==> src/rtl/johnson_phase_decoder.sv <==
// Samples an N-bit Johnson code and registers the decoded phase (binary + one-hot).
// Tracks lock to the legal 2N-step sequence and counts errors and full revolutions.
module johnson_phase_decoder #(
  parameter int N     = 4,
  parameter int CNT_W = 8,
  localparam int PH = 2 * N,
  localparam int PW = $clog2(PH)
) (
  input  logic             clk,
  input  logic             rst_n,
  input  logic             code_valid,
  input  logic [0:N-1]     code_in,
  input  logic             clr_err,
  output logic [PW-1:0]    phase,
  output logic [PH-1:0]    phase_onehot,
  output logic             phase_valid,
  output logic             locked,
  output logic             wrap_pulse,
  output logic             invalid_code,
  output logic             seq_error,
  output logic             err_sticky,
  output logic [CNT_W-1:0] err_count,
  output logic [CNT_W-1:0] rev_count
);

  typedef enum logic {UNLOCKED = 1'b0, LOCKED = 1'b1} state_t;

  // Legal code for phase k: ones fill from the left for k<=N, then zeros fill from the left.
  function automatic logic [0:N-1] jpat(input int k);
    logic [0:N-1] p;
    for (int i = 0; i < N; i++)
      p[i] = (k <= N) ? (i < k) : (i >= k - N);
    return p;
  endfunction

  state_t           state_q, state_d;
  logic             legal;
  logic [PW-1:0]    dec_idx, succ;
  logic [PW-1:0]    phase_d;
  logic [PH-1:0]    onehot_d;
  logic             pv_d, wrap_d, inv_d, seq_d, err_ev;
  logic             sticky_d;
  logic [CNT_W-1:0] err_cnt_d, rev_cnt_d;

  always_comb begin
    legal   = 1'b0;
    dec_idx = '0;
    for (int k = 0; k < PH; k++) begin
      if (code_in == jpat(k)) begin
        legal   = 1'b1;
        dec_idx = PW'(k);
      end
    end
  end

  assign succ = (phase == PW'(PH - 1)) ? '0 : phase + 1'b1;

  always_comb begin
    state_d = state_q;
    phase_d = phase;
    pv_d    = phase_valid;
    wrap_d  = 1'b0;
    inv_d   = 1'b0;
    seq_d   = 1'b0;
    if (code_valid) begin
      if (!legal) begin
        inv_d   = 1'b1;
        pv_d    = 1'b0;
        state_d = UNLOCKED;
      end else begin
        phase_d = dec_idx;
        pv_d    = 1'b1;
        state_d = LOCKED;
        // Sequence is only checked once locked; the first legal sample just acquires.
        if (state_q == LOCKED) begin
          if (dec_idx == succ) wrap_d = (phase == PW'(PH - 1));
          else                 seq_d  = 1'b1;
        end
      end
    end
  end

  always_comb begin
    onehot_d = '0;
    for (int k = 0; k < PH; k++)
      onehot_d[k] = pv_d && (phase_d == PW'(k));
  end

  assign err_ev = inv_d | seq_d;

  // A same-cycle error beats clr_err: the count restarts at one rather than zero.
  always_comb begin
    sticky_d  = err_sticky;
    err_cnt_d = err_count;
    if (err_ev) begin
      sticky_d  = 1'b1;
      err_cnt_d = clr_err ? CNT_W'(1) :
                  (&err_count) ? err_count : err_count + 1'b1;
    end else if (clr_err) begin
      sticky_d  = 1'b0;
      err_cnt_d = '0;
    end
    rev_cnt_d = rev_count + CNT_W'(wrap_d);
  end

  always_ff @(posedge clk or negedge rst_n) begin
    if (!rst_n) begin
      state_q      <= UNLOCKED;
      phase        <= '0;
      phase_onehot <= '0;
      phase_valid  <= 1'b0;
      wrap_pulse   <= 1'b0;
      invalid_code <= 1'b0;
      seq_error    <= 1'b0;
      err_sticky   <= 1'b0;
      err_count    <= '0;
      rev_count    <= '0;
    end else begin
      state_q      <= state_d;
      phase        <= phase_d;
      phase_onehot <= onehot_d;
      phase_valid  <= pv_d;
      wrap_pulse   <= wrap_d;
      invalid_code <= inv_d;
      seq_error    <= seq_d;
      err_sticky   <= sticky_d;
      err_count    <= err_cnt_d;
      rev_count    <= rev_cnt_d;
    end
  end

  assign locked = (state_q == LOCKED);

endmodule

==> config.mk <==
export PLATFORM = ihp-sg13g2
export DESIGN_NAME = johnson_phase_decoder
export DESIGN_NICKNAME = d
export VERILOG_FILES = /design/src/rtl/johnson_phase_decoder.sv
export SDC_FILE = /design/constraint.sdc
export NUM_CORES = 1
export LEC_CHECK = 0
export BUFFER_PORTS_ARGS = -buffer_cell sg13g2_buf_4
export CAP_MARGIN = 20
export CORE_MARGIN = 20
export CORE_UTILIZATION = 49
export DETAILED_ROUTE_END_ITERATION = 8
export MAX_ROUTING_LAYER = Metal4
export PLACE_DENSITY = 0.87
export REMOVE_ABC_BUFFERS = 1
export SYNTH_ARGS = -nofsm -noshare
export SYNTH_HDL_FRONTEND = slang
export SYNTH_SLANG_ARGS = --single-unit
==> constraint.sdc <==
create_clock -name clk -period 1.3 [get_ports clk]
set_input_delay 0.13 -clock clk [delete_from_list [all_inputs] [get_ports clk]]
set_output_delay 0.13 -clock clk [all_outputs]
set_load 0.05 [all_outputs]
==> results of run 1 <==
## power groups by stage
stage | Clock, mW | Sequential (mW) | Combinational [mW]
2_1_floorplan | 0 | 1.64 | 0.156
3_3_place_gp | 0 | 1.52 | 0.499
3_5_place_dp | 0 | 1.52 | 0.505
4_1_cts | 0.527 | 1.50 | 0.507
5_1_grt | 0.559 | 1.51 | 0.548
6_report | 0.511 | 1.51 | 0.505
## metal layers
metal	track usage	up-vias	wire length, microns
Metal1	-	835	-
Metal2	0.1652	670	3542
Metal3	0.09242	18	2543
Metal4	0	0	84
Metal5	-	-	0
## per-stage QoR
step | setup WS [ns] | setup TNS [ns]
after floorplan | -0.1509 | -1.211
after detailed placement | -0.04969 | -0.1355
after global routing | -0.07567 | -0.2481
after CTS | 0.009913 | 0
after global placement | -0.0004060 | -0.0004060
final | 0.02188 | 0
## Yosys cell counts (2+ instances only)
master    count
dfrbpq_1     33
nor2_1       17
a21oi_1      14
inv_1        12
nand2_1      12
nor3_1        9
and2_1        7
nand3_1       7
nor2b_1       7
xnor2_1       7
mux2_1        6
nand2b_1      6
nand4_1       6
o21ai_1       6
a221oi_1      5
and3_1        4
mux2_2        4
a21o_1        3
buf_2         3
xor2_1        3
a22oi_1       2
nand3b_1      2
nor2b_2       2
or2_1         2
## worst max-delay path: cells and delay by family (launching register included)
kind,cells,cell delay [ns]
AOI/OAI and AO/OA,2,0.22
xor gates and xnor gates,1,0.12
buffers and inverters,3,0.34
DFF,1,0.20
muxes,1,0.14
and+or+nand+nor,1,0.14
## state kept, by name (all words and copies together), names as in the netlist
signal / flops
wrap_pulse: 1
err_sticky: 1
invalid_code: 1
phase: 3
phase_onehot: 8
phase_valid: 1
seq_error: 1
locked: 1
err_count: 8
rev_count: 8
## cell families (layout without fill, tap and decap cells)
kind of cell,after synthesis,count (layout),synth area share
buffers and inverters,18,104,0.05012
AOI/OAI and AO/OA,30,30,0.09850
xor gates and xnor gates,10,10,0.04556
and+or+nand+nor,84,84,0.2392
DFF,33,33,0.5074
muxes,10,10,0.05923
## timing repair
| action | in CTS | in global routing |
|---|---|---|
| gates resized for setup | 2 | 2 |
| setup buffers | 0 | 4 |
| pin swaps | 1 | 7 |
| endpoints found under the hold margin | 0 | 0 |
| setup endpoints to repair | 1 | 10 |
| gates cloned | 0 | 0 |
## layout make-up
| cell class | instances | area (sq um) | share of cell area |
|---|---|---|---|
| Inverter | 12 | 65.32 | 0.01579 |
| Timing Repair Buffer | 76 | 867.3 | 0.2096 |
| Sequential cell | 33 | 1620 | 0.3917 |
| Clock buffer | 9 | 130.6 | 0.03158 |
| Multi-Input combinational cell | 134 | 1415 | 0.3421 |
| Clock inverter | 7 | 38.10 | 0.009211 |
## cells in the final DEF, fill, tap and decap left out, types with 4 or more instances in the layout
master and instances:
nor3_1 9, nor2_1 17, inv_1 19, mux2_2 4
mux2_1 6, xnor2_1 7, nand2b_1 6, a21oi_1 13
nand2_1 12, nand3_1 7, and2_1 7, dfrbpq_1 31
buf_1 33, buf_4 50, nand4_1 6, a221oi_1 5
nor2b_1 7, o21ai_1 6
## worst max path at each step
stage,slack (ns),cells past startpoint,endpoint,startpoint
after global routing,-0.08,7,err_count[6],phase[1]
after global placement,-0.0004,7,err_count[4],code_in[3]
after floorplan,-0.15,6,rev_count[6],phase[1]
final,0.02,8,rev_count[6],phase[1]
after CTS,0.01,7,err_count[6],phase[1]
after detailed placement,-0.05,8,err_count[6],code_in[0]
==> impl_results.md, run 1 <==
- Status: completed
- Initial Util: 0.5257
- Sw Share: 0.2293
- RSZ-0062 raised after global routing: yes
- Startpoint Class: flip-flop
- DR vias/cell: 5.620
- Number of antenna violations at the first check in global routing: 0
- Relative slew margins: 0.9111
- # Max-Cap Violations: 0
- Die Span X: 120.6 microns
- Post-synth top area cell: dfrbpq_1
- Reg2reg start: phase[1]
- Critical Path RT: between 1 and 1.5 ns
- Layout cell share with drive strength beyond 1: 0.2288
- Clock slew at reported path FFs: about 0.04 ns
- Min-Delay Path Class: in -> async
- Number of synthesized register bits: 33
- CP cell instances: buf_8 -> mux2_2 -> a22oi_1 -> buf_1 -> a221oi_1 -> buf_2 -> nand4_1 -> xnor2_1
- Main synth FF type: dfrbpq_1
- Clock Sinks: 33
- Seq pwr share: 0.597
- Pint: 1.944 mW
- DR WL/cell: roughly 23 microns
- Dpl cell area: approximately 4000 sq um
- First-pass GRT wire length: 9806 microns
- Placed Cells: 251
- Clk buf depth: 2
- Register area share after synthesis: 0.5074
- CTS Buf Count: 9
- Final Max Slew Viols: 0
- Die H: 120.6 microns
- Leakage Power: roughly 150 nW
- Flop-to-flop setup slack: 0.02 ns
- Total congestion overflow: 0
- Final hold viol count: 0
- Largest cells by area after synthesis: dfrbpq_1 51%, a21oi_1 4.0%, nor2_1 3.9%, mux2_1 3.4%, xnor2_1 3.2%
- Vias in the first global route: 1590
- Detail Route Antenna Nets: 0
- Fmax: between 700 and 800 MHz
- Worst reg2reg endpoint: rev_count[6]
- Critical path endpoint category: flip-flop
- Core Util, Final: 0.6826
- R2R cell count: 8
- Minimum clock period: 1.278 ns
- WS Path Type: reg -> reg
- Die footprint: 14550 sq um
- Gate Count Post-Synth: 185
- Top-area cell type share of the netlist area: 0.5074
- Antenna diodes: 0
- Vias: 1523
- Final Cycle Share: 0.9832
- Fillers: 291
- Total track usage: 0.08651
- Final weighted congestion in routability-driven placement: 0.6338
- Row cnt: 20
- Setup-failing EPs final: 0
- Switch Pwr: 0.5783 mW
- Worst-Skew Late Latency: 0.22 ns
- Critical-path top delay cell: dfrbpq_2
- Mapped cell area: 3186 sq um
- Core box area: 6060 sq um
- Hpwl dp: 4919 microns
- # DRC: 0
- Netlist cell types: 30
- H-tree depth: 3
- Final WL: around 6000 microns
- Worst Path Max Fanout: 7
- Root buffer cell: buf_4
- DR pass1 iterations: 4
- CTS tree: built
- Largest net degree at the start of global routing: 9
- Slew @ Worst Pin: 0.2229 ns
- Max-fanout violation count: 0
- Clock share of power: 0.203
- # IOs: 41
- Avg Inst Size Synth: 17.22 sq um
- Post-route insts no fill: 271
- Combinational Power Share: 0.200
- Peak VDD IR: 7.679 mV
- Max stage delay on crit path: around 0.20 ns
- Yosys warns: 1
- Port bufs: 40
- Post-route cell area: 4137 sq um
- Critical path arrival: ~1.4 ns
- Final nets: 274
- Final hold slack: ~0.12 ns
- Area grow syn2layout: 29.84%
- CTS Hold Buffers Added: 0
- Skew final: 0.003954 ns
- Starting DRT DRC Count: 94
- Pwr dens: just over 600 nW/um^2
- Total power: 2.523 mW
- N_taps: 0
Note: power is estimated with default switching activity, not from simulation.
==> run 2, diff against run 1 <==
--- a/config.mk
+++ b/config.mk
@@ -12,6 +12,7 @@
 export DETAILED_ROUTE_END_ITERATION = 8
 export MAX_ROUTING_LAYER = Metal4
 export PLACE_DENSITY = 0.87
+export RECOVER_POWER = 25
 export REMOVE_ABC_BUFFERS = 1
 export SYNTH_ARGS = -nofsm -noshare
 export SYNTH_HDL_FRONTEND = slang
==> run 2 against run 1 <==
Net effect: register-to-register slack about the same; first-iteration DRC count stayed put; critical endpoint unchanged; largest cell class unchanged; fmax did not move; clock-buffer cell count is the same; critical path type unchanged; total power barely moved; worst hold slack better by 0.045 ns.
==> impl_results.md, run 2 (same netlist as run 1, synthesis figures left out) <==
- Pint: 1.943 mW (about the same)
- Most frequent cells in the layout: 49 x buf_4, 34 x buf_1, 31 x dfrbpq_1, 19 x inv_1, 17 x nor2_1
- Worst-Skew Late Latency: 0.22 ns (about the same)
- CTS Buf Count: 9 (unchanged)
- Final nets: 274 (unchanged)
- Post-route insts no fill: 271 (unchanged)
- Row cnt: 20 (unchanged)
- # DRC: 0 (unchanged)
- Core Util, Final: 0.6814 (-0.001198)
- Critical Path RT: 1.40 ns (about the same)
- Fmax: 782.4 MHz (unchanged)
- Root buffer cell: buf_4
- N_taps: 0 (unchanged)
- Peak VDD IR: 7.679 mV (about the same)
- Total congestion overflow: 0 (unchanged)
- Starting DRT DRC Count: 94 (unchanged)
- DP Worst Slack: -0.04969 ns (unchanged)
- Hpwl dp: 4919 microns (unchanged)
- Clock Sinks: 33 (unchanged)
- Relative slew margins: 0.9111 (unchanged)
- Final hold viol count: 0 (unchanged)
- Port bufs: 40 (unchanged)
- Clk buf depth: 2 (unchanged)
- Die H: 120.6 microns (unchanged)
- # Max-Cap Violations: 0 (unchanged)
- Post-route cell area: 4130 sq um (-0.18%)
- Critical path arrival: 1.38 ns (about the same)
- WS Path Type: reg -> reg
- Worst setup path end: rev_count[6]
- DR pass1 iterations: 4 (unchanged)
- Biggest regs: err_count: 8 flops, phase_onehot: 8 flops, rev_count: 8 flops
- CTS tree: built
- Layout cell share with drive strength beyond 1: 0.2251 (-0.003690)
- H-tree depth: 3 (unchanged)
- Pwr dens: 610.7 nW/um^2 (+0.14%)
- Final WL: 6169 microns (about the same)
- Startpoint Class: flip-flop
- Clock slew at reported path FFs: 0.04 ns (about the same)
- Antenna diodes: 0 (unchanged)
- Reg2reg start: phase[1]
- Dpl cell area: 3930 sq um (unchanged)
- Leakage Power: 149.0 nW (+0.11%)
- Clock share of power: 0.203 (about the same)
- Status: completed
- Critical path endpoint category: flip-flop
- Setup-failing EPs final: 0 (unchanged)
- Largest net degree at the start of global routing: 9 (unchanged)
- Core box area: 6060 sq um (unchanged)
- DR vias/cell: 5.620 (unchanged)
- Min-Delay Path Class: in -> reg
- First-pass GRT wire length: 9806 microns (unchanged)
- Die Span X: 120.6 microns (unchanged)
- Slew @ Worst Pin: 0.2229 ns (unchanged)
- Die footprint: 14550 sq um (unchanged)
- Final Cycle Share: 0.9832 (about the same)
- Combinational Power Share: 0.200 (about the same)
- Final WS setup: 0.02188 ns (+0.0000001000 ns)
- Switch Pwr: 0.5785 mW (about the same)
- Initial Util: 0.5257 (unchanged)
- Fillers: 292 (+0.34%)
- Sw Share: 0.2294 (about the same)
- Final Max Slew Viols: 0 (unchanged)
- DR WL/cell: 22.76 microns (about the same)
- Placed Cells: 251 (unchanged)
- Vias: 1523 (unchanged)
- Flop-to-flop setup slack: 0.02 ns (about the same)
- Skew final: 0.003955 ns (+0.0000002700 ns)
- Seq pwr share: 0.597 (about the same)
- Detail Route Antenna Nets: 0 (unchanged)
- Max-fanout violation count: 0 (unchanged)
- # IOs: 41 (unchanged)
- Vias in the first global route: 1590 (unchanged)
- Final hold slack: 0.1634 ns (+0.04547 ns)
- Setup tns final: 0 ns (unchanged)
- Final weighted congestion in routability-driven placement: 0.6338 (unchanged)
- Minimum clock period: 1.278 ns (-0.0000001000 ns)
- Worst Path Max Fanout: 7 (unchanged)
- Area grow syn2layout: 29.61%
- Total track usage: 0.08651 (unchanged)
- Most common cell after layout, fill and taps aside: buf_4
- CTS Hold Buffers Added: 0 (unchanged)
- RSZ-0062 raised after global routing: yes
- Total power: 2.522 mW (about the same)
- Number of antenna violations at the first check in global routing: 0 (unchanged)
- Worst reg2reg endpoint: rev_count[6]
- CP startpoint: phase[1]
- R2R cell count: 8 (unchanged)
## run 2: cell types whose count changed in the layout (fill, tap and decap cells not counted)
cell | previous run | this run
buf_1 | 33 | 34
buf_4 | 50 | 49
## run 2: what timing repair did
action,CTS,global route
endpoints found under the setup margin,1,10
pin swaps,1,7
gates resized for setup,2,2
setup buffers,0,4
gates cloned,0,0
## run 2: how the worst min path moves through the flow
stage,startpoint,to,cells after the start
6_report,clr_err,err_count[3],3
5_1_grt,clr_err,err_count[3],3
4_1_cts,rst_n,phase_onehot[6],1
3_5_place_dp,rev_count[7],rev_count[7],1
3_3_place_gp,rev_count[7],rev_count[7],1
2_1_floorplan,clr_err,err_count[7],1
## run 2: metal layers
layer	routed length (microns)	vias up	share of wire	global-route usage
Metal1	-	835	-	-
Metal2	3543	670	0.57	0.1652
Metal3	2541	18	0.41	0.09242
Metal4	84	0	0.014	0
Metal5	0	-	0	-
## run 2: layout make-up
class                      instances  area [sq um]  share of cell area
inverter                          12         65.32             0.01582
multi-input combinational        134          1415              0.3427
clock buffer                       9         130.6             0.03163
timing repair buffer              76         860.0              0.2083
sequential                        33          1620              0.3924
clock inverter                     7         38.10            0.009227
## run 2: power by group through the flow
stage / clock [mW] / sequential [mW] / combinational [mW]
after floorplan: 0 / 1.64 / 0.156
after global placement: 0 / 1.52 / 0.499
after detailed placement: 0 / 1.52 / 0.505
after CTS: 0.527 / 1.50 / 0.507
after global routing: 0.559 / 1.51 / 0.546
final: 0.511 / 1.51 / 0.505
## run 2: worst max-delay path, cell delays in order, from the launching register on
cell and delay, ns:
dfrbpq_2 0.20, buf_8 0.09, mux2_2 0.14, a22oi_1 0.10
buf_1 0.10, a221oi_1 0.12, buf_2 0.15, nand4_1 0.14
xnor2_1 0.12
==> run 3, diff against run 2 <==
--- a/config.mk
+++ b/config.mk
@@ -7,6 +7,7 @@
 export LEC_CHECK = 0
 export BUFFER_PORTS_ARGS = -buffer_cell sg13g2_buf_4
 export CAP_MARGIN = 20
+export CORE_ASPECT_RATIO = 0.7
 export CORE_MARGIN = 20
 export CORE_UTILIZATION = 49
 export DETAILED_ROUTE_END_ITERATION = 8
@@ -14,6 +15,7 @@
 export PLACE_DENSITY = 0.87
 export RECOVER_POWER = 25
 export REMOVE_ABC_BUFFERS = 1
+export SETUP_SLACK_MARGIN = 0.05
 export SYNTH_ARGS = -nofsm -noshare
 export SYNTH_HDL_FRONTEND = slang
 export SYNTH_SLANG_ARGS = --single-unit
==> run 3 against run 2 <==
Net effect: the flow now finishes with violations (negative setup slack); global-route usage increased by 0.79 points; clock-buffer cell count unchanged; flip-flop and latch count unchanged; core utilization increased by 0.56 points; largest cell class unchanged; critical path type unchanged; first-iteration DRC count decreased by 1.1%; worst hold slack got worse by 0.095 ns; wire length increased by 12%; non-clock buffer count increased by 5; register-to-register slack got worse by 0.07 ns.
==> impl_results.md, run 3 (same netlist as run 1, synthesis figures left out) <==
- Detail Route Antenna Nets: 0 (unchanged)
- Min-Delay Path Class: in -> reg
- Critical path endpoint category: flip-flop
- Wire length on Metal3: 3072 microns (+21%)
- Final weighted congestion in routability-driven placement: 0.6209 (-2.0%)
- Placed Cells: 252 (+0.40%)
- Critical-path top delay cell: dfrbpq_2
- Final WS setup: -0.04924 ns (-0.07112 ns)
- CP cell instances: mux2_1 -> a221oi_1 -> buf_2 -> nand3_1 -> buf_4 -> a21oi_2 -> mux2_1
- Hpwl dp: 5182 microns (+5.3%)
- Skew final: 0.005960 ns (+0.002006 ns)
- # Max-Cap Violations: 0 (unchanged)
- Worst Path Max Fanout: 5 (-2)
- Delay-heaviest family, CP: multiplexers
- DR vias/cell: 5.924 (+5.4%)
- Largest net degree at the start of global routing: 9 (unchanged)
- Clock slew at reported path FFs: 0.04 ns (about the same)
- CP startpoint: phase[1]
- DR pass1 iterations: 4 (unchanged)
- Worst Hold End: err_count[1]
- Die H: 107.5 microns (-11%)
- Initial Util: 0.5165 (-0.009278)
- Pwr dens: 607.3 nW/um^2 (-0.54%)
- Slew @ Worst Pin: 0.2984 ns (+0.07551 ns)
- Fmax: 741.2 MHz (-5.3%)
- Vias in the first global route: 1638 (+3.0%)
- Reg2reg start: phase[1]
- Buf/Inv on CP: 2 (-1)
- Number of antenna violations at the first check in global routing: 0 (unchanged)
- Port bufs: 40 (unchanged)
- First-pass GRT wire length: 10520 microns (+7.3%)
- Setup-failing EPs final: 6 (+6)
- DR WL/cell: 24.99 microns (+9.8%)
- N_taps: 0 (unchanged)
- Antenna diodes: 0 (unchanged)
- Leakage Power: 153.4 nW (+2.9%)
- WS Path Type: reg -> reg
- Most common cell on crit path: mux2_1
- Peak VDD IR: 7.493 mV (-2.4%)
- Final hold viol count: 0 (unchanged)
- Row cnt: 17 (-15%)
- DP Worst Slack: -0.07865 ns (-0.02896 ns)
- Status: finished, violations left
- Critical path arrival: 1.46 ns (+0.08 ns)
- Layout cell share with drive strength beyond 1: 0.2609 (+0.03578)
- Max stage delay on crit path: 0.23 ns (+0.03 ns)
- Critical Path RT: 1.41 ns (about the same)
- RSZ-0062 raised after global routing: yes
- Startpoint Class: flip-flop
- Clock Sinks: 33 (unchanged)
- R2R cell count: 7 (-1)
- Total power: 2.574 mW (+2.1%)
- Wire length on Metal4: 265 microns (+220%)
- Cell depth of the worst setup path: 7 (-1)
- Total track usage: 0.09437 (+0.007860)
- Flop-to-flop setup slack: -0.05 ns (-0.07 ns)
- Biggest regs: err_count: 8 flops, phase_onehot: 8 flops, rev_count: 8 flops
- # DRC: 0 (unchanged)
- Die Span X: 136.4 microns (+13%)
- Core box area: 6169 sq um (+1.8%)
- Final Max Slew Viols: 0 (unchanged)
- Worst reg2reg endpoint: err_count[3]
- Total congestion overflow: 0 (unchanged)
- Most frequent cells in the layout: 50 x buf_4, 36 x buf_1, 31 x dfrbpq_1, 19 x inv_1, 17 x nor2_1
- # IOs: 41 (unchanged)
- Post-route insts no fill: 276 (+1.8%)
- H-tree depth: 3 (unchanged)
- HP Start: clr_err
- Metal2 Routed Length: 3560 microns (+0.48%)
- Most common cell after layout, fill and taps aside: buf_4
- Hold Path Cell Cnt: 2 (-1)
- Die footprint: 14660 sq um (+0.71%)
- Starting DRT DRC Count: 93 (-1.1%)
- Setup tns final: -0.1868 ns (-0.1868 ns)
- CTS Buf Count: 9 (unchanged)
- Final nets: 279 (+1.8%)
- Failing checks: negative setup slack
- Vias: 1635 (+7.4%)
- Minimum clock period: 1.349 ns (+0.07112 ns)
- Relative slew margins: 0.8810 (-0.03012)
- CTS tree: built
- Max-fanout violation count: 0 (unchanged)
- Root buffer cell: buf_4
- Worst-Skew Late Latency: 0.23 ns (about the same)
- Area grow syn2layout: 33.03%
- Final WL: 6898 microns (+12%)
- Final Cycle Share: 1.038 (+0.05471)
- Clk buf depth: 2 (unchanged)
==> run 3: changes by cell type in the layout (fill, tap and decap cells not counted), moves of 2 or more <==
cell,previous run,this run
a21oi_2,1,5
nor3_2,0,2
buf_1,34,36
nand2_2,0,3
nor3_1,9,7
a21oi_1,13,9
nand2_1,12,9
==> run 3: layer usage <==
metal | vias to the layer above | global-route usage | part of all wire
Metal1 | 844 | - | -
Metal2 | 748 | 0.1724 | 0.52
Metal3 | 43 | 0.1061 | 0.45
Metal4 | 0 | 0.0006669 | 0.038
Metal5 | - | - | 0
==> run 3: layout make-up <==
cell class	instances	area, sq um
Clock buffer	9	130.6
Clock inverter	7	38.10
Fill cell	289	1931
Inverter	12	65.32
Multi-Input combinational cell	134	1462
Sequential cell	33	1620
Timing Repair Buffer	81	921.7
==> run 3: where the power goes <==
part	switching, mW	internal [mW]
combinational	0.318	0.218
sequential	0.0446	1.47
clock	0.257	0.269
==> run 3: worst max path at each step <==
stage	slack [ns]	to
2_1_floorplan	-0.15	rev_count[6]
3_3_place_gp	-0.06	rev_count[6]
3_5_place_dp	-0.08	err_count[3]
4_1_cts	0.02	err_count[3]
5_1_grt	-0.12	err_count[3]
6_report	-0.05	err_count[3]
==> run 3: per-stage QoR <==
| stage | util | area (sq um) | hold slack (ns) |
|---|---|---|---|
| detailed placement | 0.6356 | 3921 | 0.2734 |
| global placement | 0.6356 | 3921 | 0.2760 |
| global route | 0.6871 | 4238 | 0.04894 |
| CTS | 0.6697 | 4131 | 0.06707 |
| floorplan | - | 3092 | 0.1827 |
| finish | 0.6871 | 4238 | 0.06819 |
==> run 3: what timing repair did <==
action / 4_1_cts / 5_1_grt
setup endpoints to repair: 13 / 13
setup buffers: 2 / 6
hold buffers: 0 / 0
pin swaps: 3 / 7
gates resized for setup: 4 / 13
